The PDK used here is ASAP7 with modified .lib files: the timing, capacitance and power values were changed, while the .lef, .gds and wire RC files are unchanged. All results below are for the modified .lib, and differ from what the original PDK gives.

## config.mk

```make
export PLATFORM = asap7
export DESIGN_NAME = stream_mux_n_1
export DESIGN_NICKNAME = d
export VERILOG_FILES = /design/src/rtl/stream_mux_n_1.sv
export SDC_FILE = /design/constraint.sdc
export NUM_CORES = 1
export LEC_CHECK = 0
export ABC_AREA = 1
export BC_NLDM_LIB_FILES = /design/modified/asap7sc7p5t_AO_RVT_FF_nldm_211120.lib /design/modified/asap7sc7p5t_INVBUF_RVT_FF_nldm_220122.lib /design/modified/asap7sc7p5t_OA_RVT_FF_nldm_211120.lib /design/modified/asap7sc7p5t_SIMPLE_RVT_FF_nldm_211120.lib /design/modified/asap7sc7p5t_SEQ_RVT_FF_nldm_220123.lib
export BUFFER_PORTS_ARGS = -buffer_cell BUFx2_ASAP7_75t_R
export CAP_MARGIN = 0
export CORE_ASPECT_RATIO = 1.2
export CORE_MARGIN = 1.5
export CORE_UTILIZATION = 48
export CORNER = BC
export DETAILED_ROUTE_END_ITERATION = 6
export GPL_ROUTABILITY_DRIVEN = 0
export HOLD_SLACK_MARGIN = 10.0
export PLACE_DENSITY = 0.79
export SLEW_MARGIN = 15
export SYNTH_ARGS = -nofsm -noshare
export SYNTH_HDL_FRONTEND = slang
export SYNTH_SLANG_ARGS = --single-unit
```

## constraint.sdc

```tcl
# times in ps, capacitances in fF
create_clock -name clk -period 174 [get_ports clk]
set_input_delay 17.4 -clock clk [delete_from_list [all_inputs] [get_ports clk]]
set_output_delay 17.4 -clock clk [all_outputs]
set_load 2 [all_outputs]
```

## src/rtl/stream_mux_n_1.sv

```systemverilog
`default_nettype none
// ============================================================================
// Module  : stream_mux_n_1
// Brief   : N:1 registered valid/ready stream mux, fixed-select or round-robin.
//           Optional packet locking when MUX_PKT_LOCK_EN is defined.
// Revision: 1.0 - initial release
// ============================================================================
module stream_mux_n_1 #(
    parameter int WIDTH = 8,
    parameter int N     = 4
) (
    input  logic                   clk,
    input  logic                   rst,
    input  logic                   mode,
    input  logic [$clog2(N)-1:0]   sel,
    input  logic [N*WIDTH-1:0]     in_data,
    input  logic [N-1:0]           in_valid,
`ifdef MUX_PKT_LOCK_EN
    input  logic [N-1:0]           in_last,
    output logic                   out_last,
`endif
    output logic [N-1:0]           in_ready,
    output logic [WIDTH-1:0]       out_data,
    output logic                   out_valid,
    input  logic                   out_ready,
    output logic [$clog2(N)-1:0]   out_chan
);
    localparam int SEL_W = $clog2(N);

    logic [SEL_W-1:0] ptr_q, ptr_d;
    logic [SEL_W-1:0] out_chan_q, out_chan_d;
    logic [WIDTH-1:0] out_data_q, out_data_d;
    logic             out_valid_q, out_valid_d;

    logic             load_en;
    logic             rr_vld;
    logic [SEL_W-1:0] rr_gnt;
    logic             gnt_vld;
    logic [SEL_W-1:0] gnt;
    logic [WIDTH-1:0] gnt_data;
    logic             xfer;

`ifdef MUX_PKT_LOCK_EN
    typedef enum logic [0:0] {
        ST_IDLE   = 1'b0,
        ST_LOCKED = 1'b1
    } state_t;

    state_t           state_q, state_d;
    logic [SEL_W-1:0] lock_q, lock_d;
    logic             out_last_q, out_last_d;
    logic             gnt_last;
`endif

    assign load_en = !out_valid_q || out_ready;

    // Cyclic search starting just after the last-served channel.
    always_comb begin
        rr_vld = 1'b0;
        rr_gnt = '0;
        for (int k = 1; k <= N; k++) begin
            if (!rr_vld && in_valid[(int'(ptr_q) + k) % N]) begin
                rr_vld = 1'b1;
                rr_gnt = SEL_W'((int'(ptr_q) + k) % N);
            end
        end
    end

    always_comb begin
        gnt     = sel;
        gnt_vld = (int'(sel) < N);
        if (mode) begin
            gnt     = rr_gnt;
            gnt_vld = rr_vld;
        end
`ifdef MUX_PKT_LOCK_EN
        if (state_q == ST_LOCKED) begin
            gnt     = lock_q;
            gnt_vld = 1'b1;
        end
`endif
    end

    always_comb begin
        in_ready = '0;
        gnt_data = '0;
`ifdef MUX_PKT_LOCK_EN
        gnt_last = 1'b0;
`endif
        for (int i = 0; i < N; i++) begin
            if (gnt == SEL_W'(i)) begin
                gnt_data    = in_data[i*WIDTH +: WIDTH];
                in_ready[i] = gnt_vld && load_en && !rst;
`ifdef MUX_PKT_LOCK_EN
                gnt_last    = in_last[i];
`endif
            end
        end
    end

    assign xfer = |(in_ready & in_valid);

    always_comb begin
        ptr_d       = ptr_q;
        out_chan_d  = out_chan_q;
        out_data_d  = out_data_q;
        out_valid_d = out_valid_q;
        if (xfer) begin
            ptr_d       = gnt;
            out_chan_d  = gnt;
            out_data_d  = gnt_data;
            out_valid_d = 1'b1;
        end else if (out_ready) begin
            out_valid_d = 1'b0;
        end
    end

`ifdef MUX_PKT_LOCK_EN
    always_comb begin
        state_d    = state_q;
        lock_d     = lock_q;
        out_last_d = out_last_q;
        if (xfer) begin
            out_last_d = gnt_last;
            case (state_q)
                ST_IDLE: begin
                    if (!gnt_last) begin
                        state_d = ST_LOCKED;
                        lock_d  = gnt;
                    end
                end
                ST_LOCKED: begin
                    if (gnt_last) begin
                        state_d = ST_IDLE;
                    end
                end
                default: state_d = ST_IDLE;
            endcase
        end
    end

    always_ff @(posedge clk) begin
        if (rst) begin
            state_q    <= ST_IDLE;
            lock_q     <= '0;
            out_last_q <= 1'b0;
        end else begin
            state_q    <= state_d;
            lock_q     <= lock_d;
            out_last_q <= out_last_d;
        end
    end

    assign out_last = out_last_q;
`endif

    // ptr resets to N-1 so channel 0 wins the first round-robin search.
    always_ff @(posedge clk) begin
        if (rst) begin
            ptr_q       <= SEL_W'(N - 1);
            out_chan_q  <= '0;
            out_data_q  <= '0;
            out_valid_q <= 1'b0;
        end else begin
            ptr_q       <= ptr_d;
            out_chan_q  <= out_chan_d;
            out_data_q  <= out_data_d;
            out_valid_q <= out_valid_d;
        end
    end

    assign out_data  = out_data_q;
    assign out_valid = out_valid_q;
    assign out_chan  = out_chan_q;

endmodule
`default_nettype wire

```

## asap7_excerpts/config.mk

```make
# From asap7/config.mk (excerpt)
# The design's config.mk overrides what is set with ?=.
export DONT_USE_CELLS          = *x1p*_ASAP7* *xp*_ASAP7*
export DONT_USE_CELLS          += SDF* ICG*
export PLACE_DENSITY ?= 0.60
export MIN_ROUTING_LAYER       ?= M2
export MIN_CLK_ROUTING_LAYER   ?= M4
export MAX_ROUTING_LAYER       ?= M7
```

## asap7_excerpts/tech.lef

```lef
# From asap7/lef/asap7_tech_1x_201209.lef (excerpt)
LAYER M2
  TYPE ROUTING ;
  DIRECTION HORIZONTAL ;
  WIDTH 0.018 ;
  PITCH 0.045 0.036 ;
END M2
LAYER M3
  TYPE ROUTING ;
  DIRECTION VERTICAL ;
  PITCH 0.036 ;
  WIDTH 0.018 ;
END M3
LAYER M4
  TYPE ROUTING ;
  DIRECTION HORIZONTAL ;
  PITCH 0.048 ;
  WIDTH 0.024 ;
END M4
LAYER M5
  TYPE ROUTING ;
  DIRECTION VERTICAL ;
  PITCH 0.048 ;
  WIDTH 0.024 ;
END M5
LAYER M6
  TYPE ROUTING ;
  DIRECTION HORIZONTAL ;
  PITCH 0.064 ;
  WIDTH 0.032 ;
END M6
LAYER M7
  TYPE ROUTING ;
  DIRECTION VERTICAL ;
  PITCH 0.064 ;
  WIDTH 0.032 ;
  TYPE ROUTING ;
  DIRECTION VERTICAL ;
END M7
# From asap7/lef/asap7sc7p5t_28_R_1x_220121a.lef (excerpt)
SITE asap7sc7p5t
  CLASS CORE ;
  SIZE 0.054 BY 0.270 ;
END asap7sc7p5t
```

## asap7_excerpts/setRC.tcl

```tcl
# From asap7/setRC.tcl (excerpt)
# Resistance in kohm and capacitance in fF, per um of wire. Final timing uses extracted values instead.
set_layer_rc -layer M2 -resistance 4.62311E-02 -capacitance 1.84542E-01
set_layer_rc -layer M3 -resistance 3.63251E-02 -capacitance 1.53955E-01
set_layer_rc -layer M4 -resistance 2.03083E-02 -capacitance 1.89434E-01
set_layer_rc -layer M5 -resistance 1.93005E-02 -capacitance 1.71593E-01
set_layer_rc -layer M6 -resistance 1.18619E-02 -capacitance 1.76146E-01
set_layer_rc -layer M7 -resistance 1.25311E-02 -capacitance 1.47030E-01
set_wire_rc -signal -resistance 3.23151E-02 -capacitance 1.73323E-01
set_wire_rc -clock -resistance 5.13971E-02 -capacitance 1.44549E-01
```

## asap7_excerpts/modified/cells.lib

```liberty
/* modified .lib: these are not the original PDK's values */
/* An excerpt, not the whole library; the values are the modified ones that the flow read. It holds,
   for a selection of cell families, the type with the most instances after synthesis. Some cells of
   the worst setup path after synthesis are included. Delay tables are given for some arcs of that
   path, cut to the rows and columns near its slews and loads. Of an arc's conditions, only those
   that set its delay on the path are kept. Further tables are examples, with their first few index
   points only. All files have the units and conditions of the first. Everything else is left out.
   */
/* /design/modified/asap7sc7p5t_AO_RVT_FF_nldm_211120.lib (modified) */
library (asap7sc7p5t_AO_RVT_FF_nldm_211120) {
  delay_model : table_lookup;
  capacitive_load_unit (1,ff);
  leakage_power_unit : "1pW";
  time_unit : "1ps";
  voltage_unit : "1V";
  nom_voltage : 0.77;
  lu_table_template (delay_template_7x7_x1) {
    variable_1 : input_net_transition;
    variable_2 : total_output_net_capacitance;
  }
  cell (AOI22x1_ASAP7_75t_R) {
    area : 0.1458;
    leakage_power () {
      value : 65.0326;
    }
    pin (Y) {
      direction : output;
      function : "(!A1 * !B1) + (!A1 * !B2) + (!A2 * !B1) + (!A2 * !B2)";
      timing () {
        related_pin : "A1";
        timing_sense : negative_unate;
        timing_type : combinational;
        cell_rise (delay_template_7x7_x1) {
          index_1 ("5, 10");
          index_2 ("0.72, 1.44, 2.88");
          values ( \
            "8.40003, 10.1835, 13.6298", \
            "9.83738, 11.6122, 15.1136" \
          );
        }
      }
    }
    pin (A1) {
      direction : input;
      capacitance : 1.18692;
    }
    pin (A2) {
      direction : input;
      capacitance : 1.32161;
    }
    pin (B1) {
      direction : input;
      capacitance : 1.09216;
    }
    pin (B2) {
      direction : input;
      capacitance : 1.23607;
    }
  }
}
/* /design/modified/asap7sc7p5t_INVBUF_RVT_FF_nldm_220122.lib (modified) */
library (asap7sc7p5t_INVBUF_RVT_FF_nldm_211120) {
  lu_table_template (delay_template_7x7_x1) {
    variable_1 : input_net_transition;
    variable_2 : total_output_net_capacitance;
  }
  cell (BUFx12f_ASAP7_75t_R) {
    area : 0.26244;
    pin (Y) {
      direction : output;
      function : "A";
      timing () {
        related_pin : "A";
        timing_sense : positive_unate;
        timing_type : combinational;
        cell_fall (delay_template_7x7_x1) {
          index_1 ("10, 20, 40");
          index_2 ("5.76, 11.52, 23.04");
          values ( \
            "9.14417, 10.298, 12.2362", \
            "11.1307, 12.2934, 14.2431", \
            "14.008, 15.2304, 17.2446" \
          );
        }
      }
    }
    pin (A) {
      direction : input;
      capacitance : 2.41963;
    }
  }
  cell (BUFx2_ASAP7_75t_R) {
    area : 0.0729;
    leakage_power () {
      value : 64.3642;
    }
    pin (Y) {
      direction : output;
      function : "A";
    }
    pin (A) {
      direction : input;
      capacitance : 0.536649;
    }
  }
  cell (INVx1_ASAP7_75t_R) {
    area : 0.04374;
    leakage_power () {
      value : 28.7023;
    }
    pin (Y) {
      direction : output;
      function : "!A";
    }
    pin (A) {
      direction : input;
      capacitance : 0.683716;
    }
  }
  cell (INVx2_ASAP7_75t_R) {
    area : 0.05832;
    pin (Y) {
      direction : output;
      function : "!A";
      timing () {
        related_pin : "A";
        timing_sense : negative_unate;
        timing_type : combinational;
        cell_rise (delay_template_7x7_x1) {
          index_1 ("5, 10, 20");
          index_2 ("1.44, 2.88");
          values ( \
            "4.40204, 6.15161", \
            "5.6497, 7.67634", \
            "7.43306, 10.1366" \
          );
        }
      }
    }
    pin (A) {
      direction : input;
      capacitance : 1.32045;
    }
  }
}
/* /design/modified/asap7sc7p5t_OA_RVT_FF_nldm_211120.lib (modified) */
library (asap7sc7p5t_OA_RVT_FF_nldm_211120) {
  lu_table_template (delay_template_7x7_x1) {
    variable_1 : input_net_transition;
    variable_2 : total_output_net_capacitance;
  }
  power_lut_template (power_template_7x7_x1) {
    variable_1 : input_transition_time;
    variable_2 : total_output_net_capacitance;
  }
  cell (OAI21x1_ASAP7_75t_R) {
    area : 0.11664;
    leakage_power () {
      value : 52.1975;
    }
    pin (Y) {
      direction : output;
      function : "(!A1 * !A2) + (!B)";
      timing () {
        related_pin : "B";
        timing_sense : negative_unate;
        timing_type : combinational;
        when : "(!A1 * A2)";
        cell_fall (delay_template_7x7_x1) {
          index_1 ("20, 40, 80");
          index_2 ("2.88, 5.76");
          values ( \
            "9.59704, 13.3479", \
            "12.195, 16.8961", \
            "15.5045, 21.5792" \
          );
        }
      }
      internal_power () {
        related_pin : "B";
        when : "(!A1 * A2)";
        rise_power (power_template_7x7_x1) {
          index_1 ("5, 10");
          index_2 ("0.72, 1.44");
          values ( \
            "0.479714, 0.48899", \
            "0.468601, 0.474198" \
          );
        }
      }
    }
    pin (A1) {
      direction : input;
      capacitance : 1.23921;
    }
    pin (A2) {
      direction : input;
      capacitance : 1.07892;
    }
    pin (B) {
      direction : input;
      capacitance : 1.37889;
    }
  }
}
/* /design/modified/asap7sc7p5t_SIMPLE_RVT_FF_nldm_211120.lib (modified) */
library (asap7sc7p5t_SIMPLE_RVT_FF_nldm_250407) {
  lu_table_template (delay_template_7x7) {
    variable_1 : input_net_transition;
    variable_2 : total_output_net_capacitance;
  }
  power_lut_template (power_template_7x7) {
    variable_1 : input_transition_time;
    variable_2 : total_output_net_capacitance;
  }
  cell (AND3x1_ASAP7_75t_R) {
    area : 0.08748;
    cell_leakage_power : 43.848;
    leakage_power () {
      value : 43.848;
    }
    pin (Y) {
      direction : output;
      function : "(A * B * C)";
      timing () {
        related_pin : "A";
        timing_sense : positive_unate;
        timing_type : combinational;
        cell_rise (delay_template_7x7) {
          index_1 ("5, 10");
          index_2 ("0.72, 1.44");
          values ( \
            "11.0637, 12.8619", \
            "11.9458, 13.7339" \
          );
        }
      }
    }
    pin (A) {
      direction : input;
      capacitance : 0.574923;
    }
    pin (B) {
      direction : input;
      capacitance : 0.538953;
    }
    pin (C) {
      direction : input;
      capacitance : 0.567967;
    }
  }
  cell (NAND2x1_ASAP7_75t_R) {
    area : 0.08748;
    cell_leakage_power : 43.0835;
    leakage_power () {
      value : 43.0835;
    }
    pin (Y) {
      direction : output;
      function : "(!A) + (!B)";
      timing () {
        related_pin : "A";
        timing_sense : negative_unate;
        timing_type : combinational;
        cell_rise (delay_template_7x7) {
          index_1 ("5, 10");
          index_2 ("0.72, 1.44");
          values ( \
            "6.7468, 8.48876", \
            "8.17276, 9.92513" \
          );
        }
      }
    }
    pin (A) {
      direction : input;
      capacitance : 1.31636;
    }
    pin (B) {
      direction : input;
      capacitance : 1.31827;
    }
  }
  cell (NOR2x1_ASAP7_75t_R) {
    area : 0.08748;
    cell_leakage_power : 29.8174;
    leakage_power () {
      value : 29.8174;
    }
    pin (Y) {
      direction : output;
      function : "(!A * !B)";
      internal_power () {
        related_pin : "B";
        rise_power (power_template_7x7) {
          index_1 ("5, 10, 20");
          index_2 ("0.72, 1.44");
          values ( \
            "0.536155, 0.548545", \
            "0.522379, 0.532654", \
            "0.519944, 0.525158" \
          );
        }
      }
    }
    pin (A) {
      direction : input;
      capacitance : 0.969602;
    }
    pin (B) {
      direction : input;
      capacitance : 0.982729;
    }
  }
  cell (NOR2x2_ASAP7_75t_R) {
    area : 0.1458;
    pin (Y) {
      direction : output;
      function : "(!A * !B)";
      timing () {
        related_pin : "A";
        timing_sense : negative_unate;
        timing_type : combinational;
        cell_fall (delay_template_7x7) {
          index_1 ("5, 10, 20");
          index_2 ("2.88, 5.76, 11.52");
          values ( \
            "4.9773, 6.95092, 10.8192", \
            "5.85076, 7.83585, 11.7158", \
            "7.4214, 9.6261, 13.5349" \
          );
        }
      }
    }
    pin (A) {
      direction : input;
      capacitance : 1.8764;
    }
    pin (B) {
      direction : input;
      capacitance : 1.98166;
    }
  }
  cell (XNOR2x1_ASAP7_75t_R) {
    area : 0.17496;
    cell_leakage_power : 97.3276;
    leakage_power () {
      value : 97.3276;
    }
    pin (Y) {
      direction : output;
      function : "(A * B) + (!A * !B)";
      timing () {
        related_pin : "A";
        timing_sense : positive_unate;
        timing_type : combinational;
        when : "B";
        cell_fall (delay_template_7x7) {
          index_1 ("5, 10, 20");
          index_2 ("1.44, 2.88");
          values ( \
            "11.7546, 14.0846", \
            "12.9829, 15.3479", \
            "15.0944, 17.5261" \
          );
        }
      }
    }
    pin (A) {
      direction : input;
      capacitance : 1.41222;
    }
    pin (B) {
      direction : input;
      capacitance : 1.42736;
    }
  }
}
/* /design/modified/asap7sc7p5t_SEQ_RVT_FF_nldm_220123.lib (modified) */
library (asap7sc7p5t_SEQ_RVT_FF_nldm_220123) {
  lu_table_template (delay_template_7x7) {
    variable_1 : input_net_transition;
    variable_2 : total_output_net_capacitance;
  }
  power_lut_template (passive_power_template_7x1) {
    variable_1 : input_transition_time;
  }
  cell (DFFHQNx1_ASAP7_75t_R) {
    area : 0.2916;
    leakage_power () {
      value : 78.363;
    }
    pin (QN) {
      direction : output;
      function : "IQN";
      timing () {
        related_pin : "CLK";
        timing_sense : non_unate;
        timing_type : rising_edge;
        cell_fall (delay_template_7x7) {
          index_1 ("5, 10");
          index_2 ("2.88, 5.76, 11.52");
          values ( \
            "29.9272, 36.3064, 46.9462", \
            "31.0284, 37.4069, 48.0362" \
          );
        }
      }
    }
    pin (CLK) {
      direction : input;
      capacitance : 0.428048;
      internal_power () {
        when : "(!D * !QN)";
        fall_power (passive_power_template_7x1) {
          index_1 ("5, 10, 20");
          values ( \
            "1.01461, 1.00642, 0.999135" \
          );
        }
      }
    }
    pin (D) {
      direction : input;
      capacitance : 0.509507;
    }
    ff (IQN,IQNN) {
      clocked_on : "CLK";
      next_state : "!D";
    }
  }
}
```

(results with the modified .lib)
---- The excerpt's cells in the synthesized netlist ----
cells by type
  library cell      count  area (µm²)
  NOR2x1            61     5.336
  INVx1             36     1.575
  OAI21x1           27     3.149
  DFFHQNx1          13     3.791
  AND3x1            10     0.875
  NOR2x2            9      1.312
  NAND2x1           3      0.262
  BUFx2             3      0.219
  INVx2             2      0.117
  BUFx12f           1      0.262
  XNOR2x1           1      0.175
  AOI22x1           1      0.146
  other types (12)  44     5.832
  total             211    23.051

---- Slew, load and delay along the worst setup path after synthesis ----
OpenSTA, ideal clock, no wires.
launch
  path kind ............................... register to register
  clock arrival at the launching flip-flop .. 0.0 ps
arc by arc
  library cell  timing arc  edges       input slew (ps)  load capacitance (fF)  arc delay (ps)
  DFFHQNx1      CLK->QN     rise->fall  0.0              5.00                   33.5
  BUFx12f       A->Y        fall->fall  25.0             11.00                  12.9
  XNOR2x1       A->Y        fall->fall  6.3              2.45                   13.7
  NOR2x1        B->Y        fall->rise  13.0             3.06                   8.4
  NOR2x2        B->Y        rise->fall  12.5             2.16                   5.0
  OAI21x1       A2->Y       fall->rise  5.8              0.98                   5.4
  NOR2x1        B->Y        rise->fall  7.4              2.06                   5.6
  OAI21x1       A2->Y       fall->rise  8.3              8.12                   17.2
  OAI21x1       B->Y        rise->fall  32.7             3.55                   12.3
  NOR3x1        A->Y        fall->rise  16.0             1.81                   7.1
  NOR2x2        A->Y        rise->fall  10.5             3.83                   6.6
  INVx4         A->Y        fall->rise  8.2              2.89                   5.3
  NOR2x2        A->Y        rise->fall  6.2              10.87                  10.6
  OAI21x1       A2->Y       fall->rise  17.9             0.98                   6.9
  NOR2x1        B->Y        rise->fall  8.5              1.32                   4.7
  INVx2         A->Y        fall->rise  6.3              0.51                   3.6
at the end point
  arrival time ............................ 158.7 ps
  required time ........................... 163.4 ps
  slack ................................... 4.7 ps

(results with the modified .lib)
==> results.md <==
* Finished layout cell area at 30.6 µm²
* Diodes inserted at 0
* Core Box Area at ~46 µm²
* M3 routing resource usage after global routing at between 10% and 20%
* Slew HR at 72.2%
* Most frequent cell after synthesis: NOR2x1
* Syn. warnings at 1
* Number of endpoints failing setup at the final stage at 0
* Via count at about 1900
* Total GRT Usage at under 10%
* Maximum clock insertion buffer count at 2
* Number of instances in the synthesized netlist at approximately 210
* Gr busiest metal: M3
* Clock insertion delay at the later pin of the skew report at around 19 ps
* Hold Vio Cnt, Final at 0
* Nets in the synthesized netlist at 253
* Wire length reported by the detailed router at 492 µm
* Period utilization at ~97%
* DRT antenna net count at 0
* Count of cells along the worst register-to-register path at 15
* Worst hold start: rst
* Worst-case register-to-register setup slack at between 5 and 6 ps
* Prevailing post-synth register cell: DFFHQNx1
* Run status: finished, final reports clean
* Master of the slowest instance on the critical path: DFFHQNx2
* Sequential area share after synthesis at 16.4%
* Number of DRC violations after detailed routing at 0
* Global Route M4 Usage at 3.48%
* Dominant cell type by area after synthesis: NOR2x1
* Post-synthesis average cell area at approximately 0.11 µm²
* Number of synthesized register bits at 13
* Top cell type's share of synthesized area at between 20 and 25%
* Sink count of the clock tree at 13
* Worst Setup Start Kind: register
* Distinct cell type count of the synthesized netlist at 24
* Number of placement rows at 27
* Data required time at the worst endpoint at between 150 and 200 ps
* Maximum resistive drop on vdd at around 5.3 mV
* Skew final at roughly 0.45 ps
* Min Tclk post-route at 169 ps
* Max FO, Critical Path at 8
* Share of async-settable or async-resettable flops after synthesis at 0%
* Capture point of the worst reg-to-reg path: out_valid$_SDFFE_PP0P_
* Detailed placer's ending HPWL at 426 µm
* Worst-Margin Slew at slightly below 90 ps
* Max-slew violation count at 0
* Global-route M2 utilization at ~11%
* Beginning of the worst register-to-register path: ptr_q[0]$_SDFFE_PP1P_
* Maximum number of pins on one net before global-route repair at 12
* Top cell types by occurrence after synthesis: NOR2x1, INVx1, OAI21x1, NOR3x1, DFFHQNx1
* Tightest Hold Check Type: input port to register
* Kind of critical path: register to primary output
* Global-route wire length before repair at roughly 780 µm
* Count of maximum capacitance violations at 0
* Floorplan die width at ~9.3 µm
* Clk slew on worst S/H paths at approximately 10 ps
* Arrival time at the worst endpoint at 152 ps
* Number of buffers inserted during clock tree synthesis at 3
* Via-to-Cell Ratio at about 5.4
* Number of placed I/O pins at 57
* Count of input and output buffers at 56
* Maximum level of the CTS H-tree at 1
* Y dimension of the die at approximately 11 µm
* Global route total overflow at 0
* Initial Util at about 50%
* Post-layout net count at ~330
* Cells along the critical path: INVx4 > BUFx6f > NOR2x1 > NOR3x1 > NOR3x1 > OAI21x1 > NOR2x1 > NOR2x2 > OAI21x1 > BUFx3 > NOR2x1 > BUFx3
* Via count of the first global-routing pass at around 1800
* Maximum cell stage delay along the critical path at roughly 35 ps
* Post-Place Setup Slack at 1.74 ps
* Growth of design area from synthesis to finish at 32.6%
* Instance area at placement at between 20 and 30 µm²
* Worst-case setup margin in the final layout at ~5 ps
* Pwr/cell area at 31000 nW/µm²
* Timing-limited maximum frequency at slightly below 6 GHz
* Wirelength per Cell at about 1.4 µm
* Die outline area at a little under 100 µm²
* Post-synth design cell area at between 20 and 25 µm²
* Leakage dissipation at approximately 12 nW
* Kind of capture point of the worst setup path: primary output
* Clock tree from TritonCTS: done
* Most area-consuming cells after synthesis: NOR2x1, DFFHQNx1, OAI21x1, NOR3x1, INVx1
* Number of iterations in the first detailed-routing pass at 2
* CTS root buf: BUFx2
* Capture endpoint of the worst hold path: out_chan[0]$_SDFFE_PP0P_
* Proportion of layout cells with a drive suffix above 1 at 42.2%
* Iteration-0 DRC Markers at 22
* CP dominant cell by count: NOR2x1
* Number of cells on the worst hold path at 3
cells by family (layout without fill, tap and decap cells):
group / after synthesis / after routing / share of synthesized area (%)
AOI/OAI and AO/OA: 41 / 41 / 21.3
xor gates and xnor gates: 2 / 2 / 1.52
buffers and inverters: 47 / 125 / 12.0
DFF: 13 / 13 / 16.4
and+or+nand+nor: 108 / 108 / 48.8
routing by layer:
layer	part of all wire, %	wire length, µm
M4	10	49
M6	0	0
M2	35	173
M3	50	247
M7	0	0
M5	4.3	21
sequential cells by signal (all words and copies together), names as in the netlist:
name / flops
out_data: 8
out_chan: 2
ptr_q: 2
out_valid: 1
repair_timing:
item	CTS	global route
setup buffers	3	10
endpoints found under the setup margin	3	3
resized for setup	1	5
endpoints found under the hold margin	2	1
hold buffers	1	1
pin swaps	0	6
report_power, final:
part / internal, mW / switching, mW / total, mW
clock: 0.0228 / 0.0333 / 0.0561
sequential: 0.227 / 0.0178 / 0.245
combinational: 0.278 / 0.367 / 0.645
worst max path at each step:
stage / slack, ps / endpoint / depth (start not counted) / from
detailed placement: 2 / ptr_q[0]$_SDFFE_PP1P_ / 16 / ptr_q[0]$_SDFFE_PP1P_
finish: 5 / in_ready[2] / 12 / ptr_q[0]$_SDFFE_PP1P_
global route: -0.02 / ptr_q[0]$_SDFFE_PP1P_ / 16 / ptr_q[0]$_SDFFE_PP1P_
global placement: 4 / ptr_q[0]$_SDFFE_PP1P_ / 15 / ptr_q[0]$_SDFFE_PP1P_
floorplan: 5 / ptr_q[0]$_SDFFE_PP1P_ / 15 / ptr_q[0]$_SDFFE_PP1P_
CTS: 0.07 / in_ready[0] / 13 / ptr_q[0]$_SDFFE_PP1P_
layout make-up:
class,count,area [µm²]
timing repair buffer,81,6.50
fill,248,15.1
tap,54,1.57
multi-input combinational,151,16.5
clock buffer,4,0.292
sequential,13,3.81
inverter,40,1.88
placed cells by master, fill, tap and decap left out, drive strengths merged:
| master | n |
|---|---|
| OA22 | 5 |
| NAND2 | 4 |
| AND3 | 10 |
| OA21 | 6 |
| XOR2 | 1 |
| BUF | 85 |
| AOI22 | 1 |
| AND2 | 9 |
| OAI22 | 1 |
| AOI21 | 1 |
| INV | 40 |
| NOR3 | 15 |
| NOR2 | 70 |
| OAI21 | 27 |
| DFFHQN | 13 |
| XNOR2 | 1 |
stage by stage:
stage / hold slack [ps] / setup TNS [ps] / total power [mW] / instances / utilization, %
4_1_cts: 10.7 / 0 / 0.914 / 332 / 64.5
5_1_grt: 10.5 / -0.0191 / 0.981 / 343 / 66.9
2_1_floorplan: 13.7 / 0 / 0.758 / 211 / -
3_5_place_dp: 24.5 / 0 / 0.852 / 324 / 63.1
6_report: 10.9 / 0 / 0.946 / 343 / 66.9
3_3_place_gp: 24.2 / 0 / 0.851 / 324 / 63.1
critical path, delay by kind of cell (launching register included):
| family | cells | cell delay, ps |
|---|---|---|
| flops | 1 | 35 |
| compound gates | 2 | 15 |
| buf+inv | 4 | 38 |
| simple gates | 6 | 40 |
No activity file was read; power rests on OpenSTA's default activity.
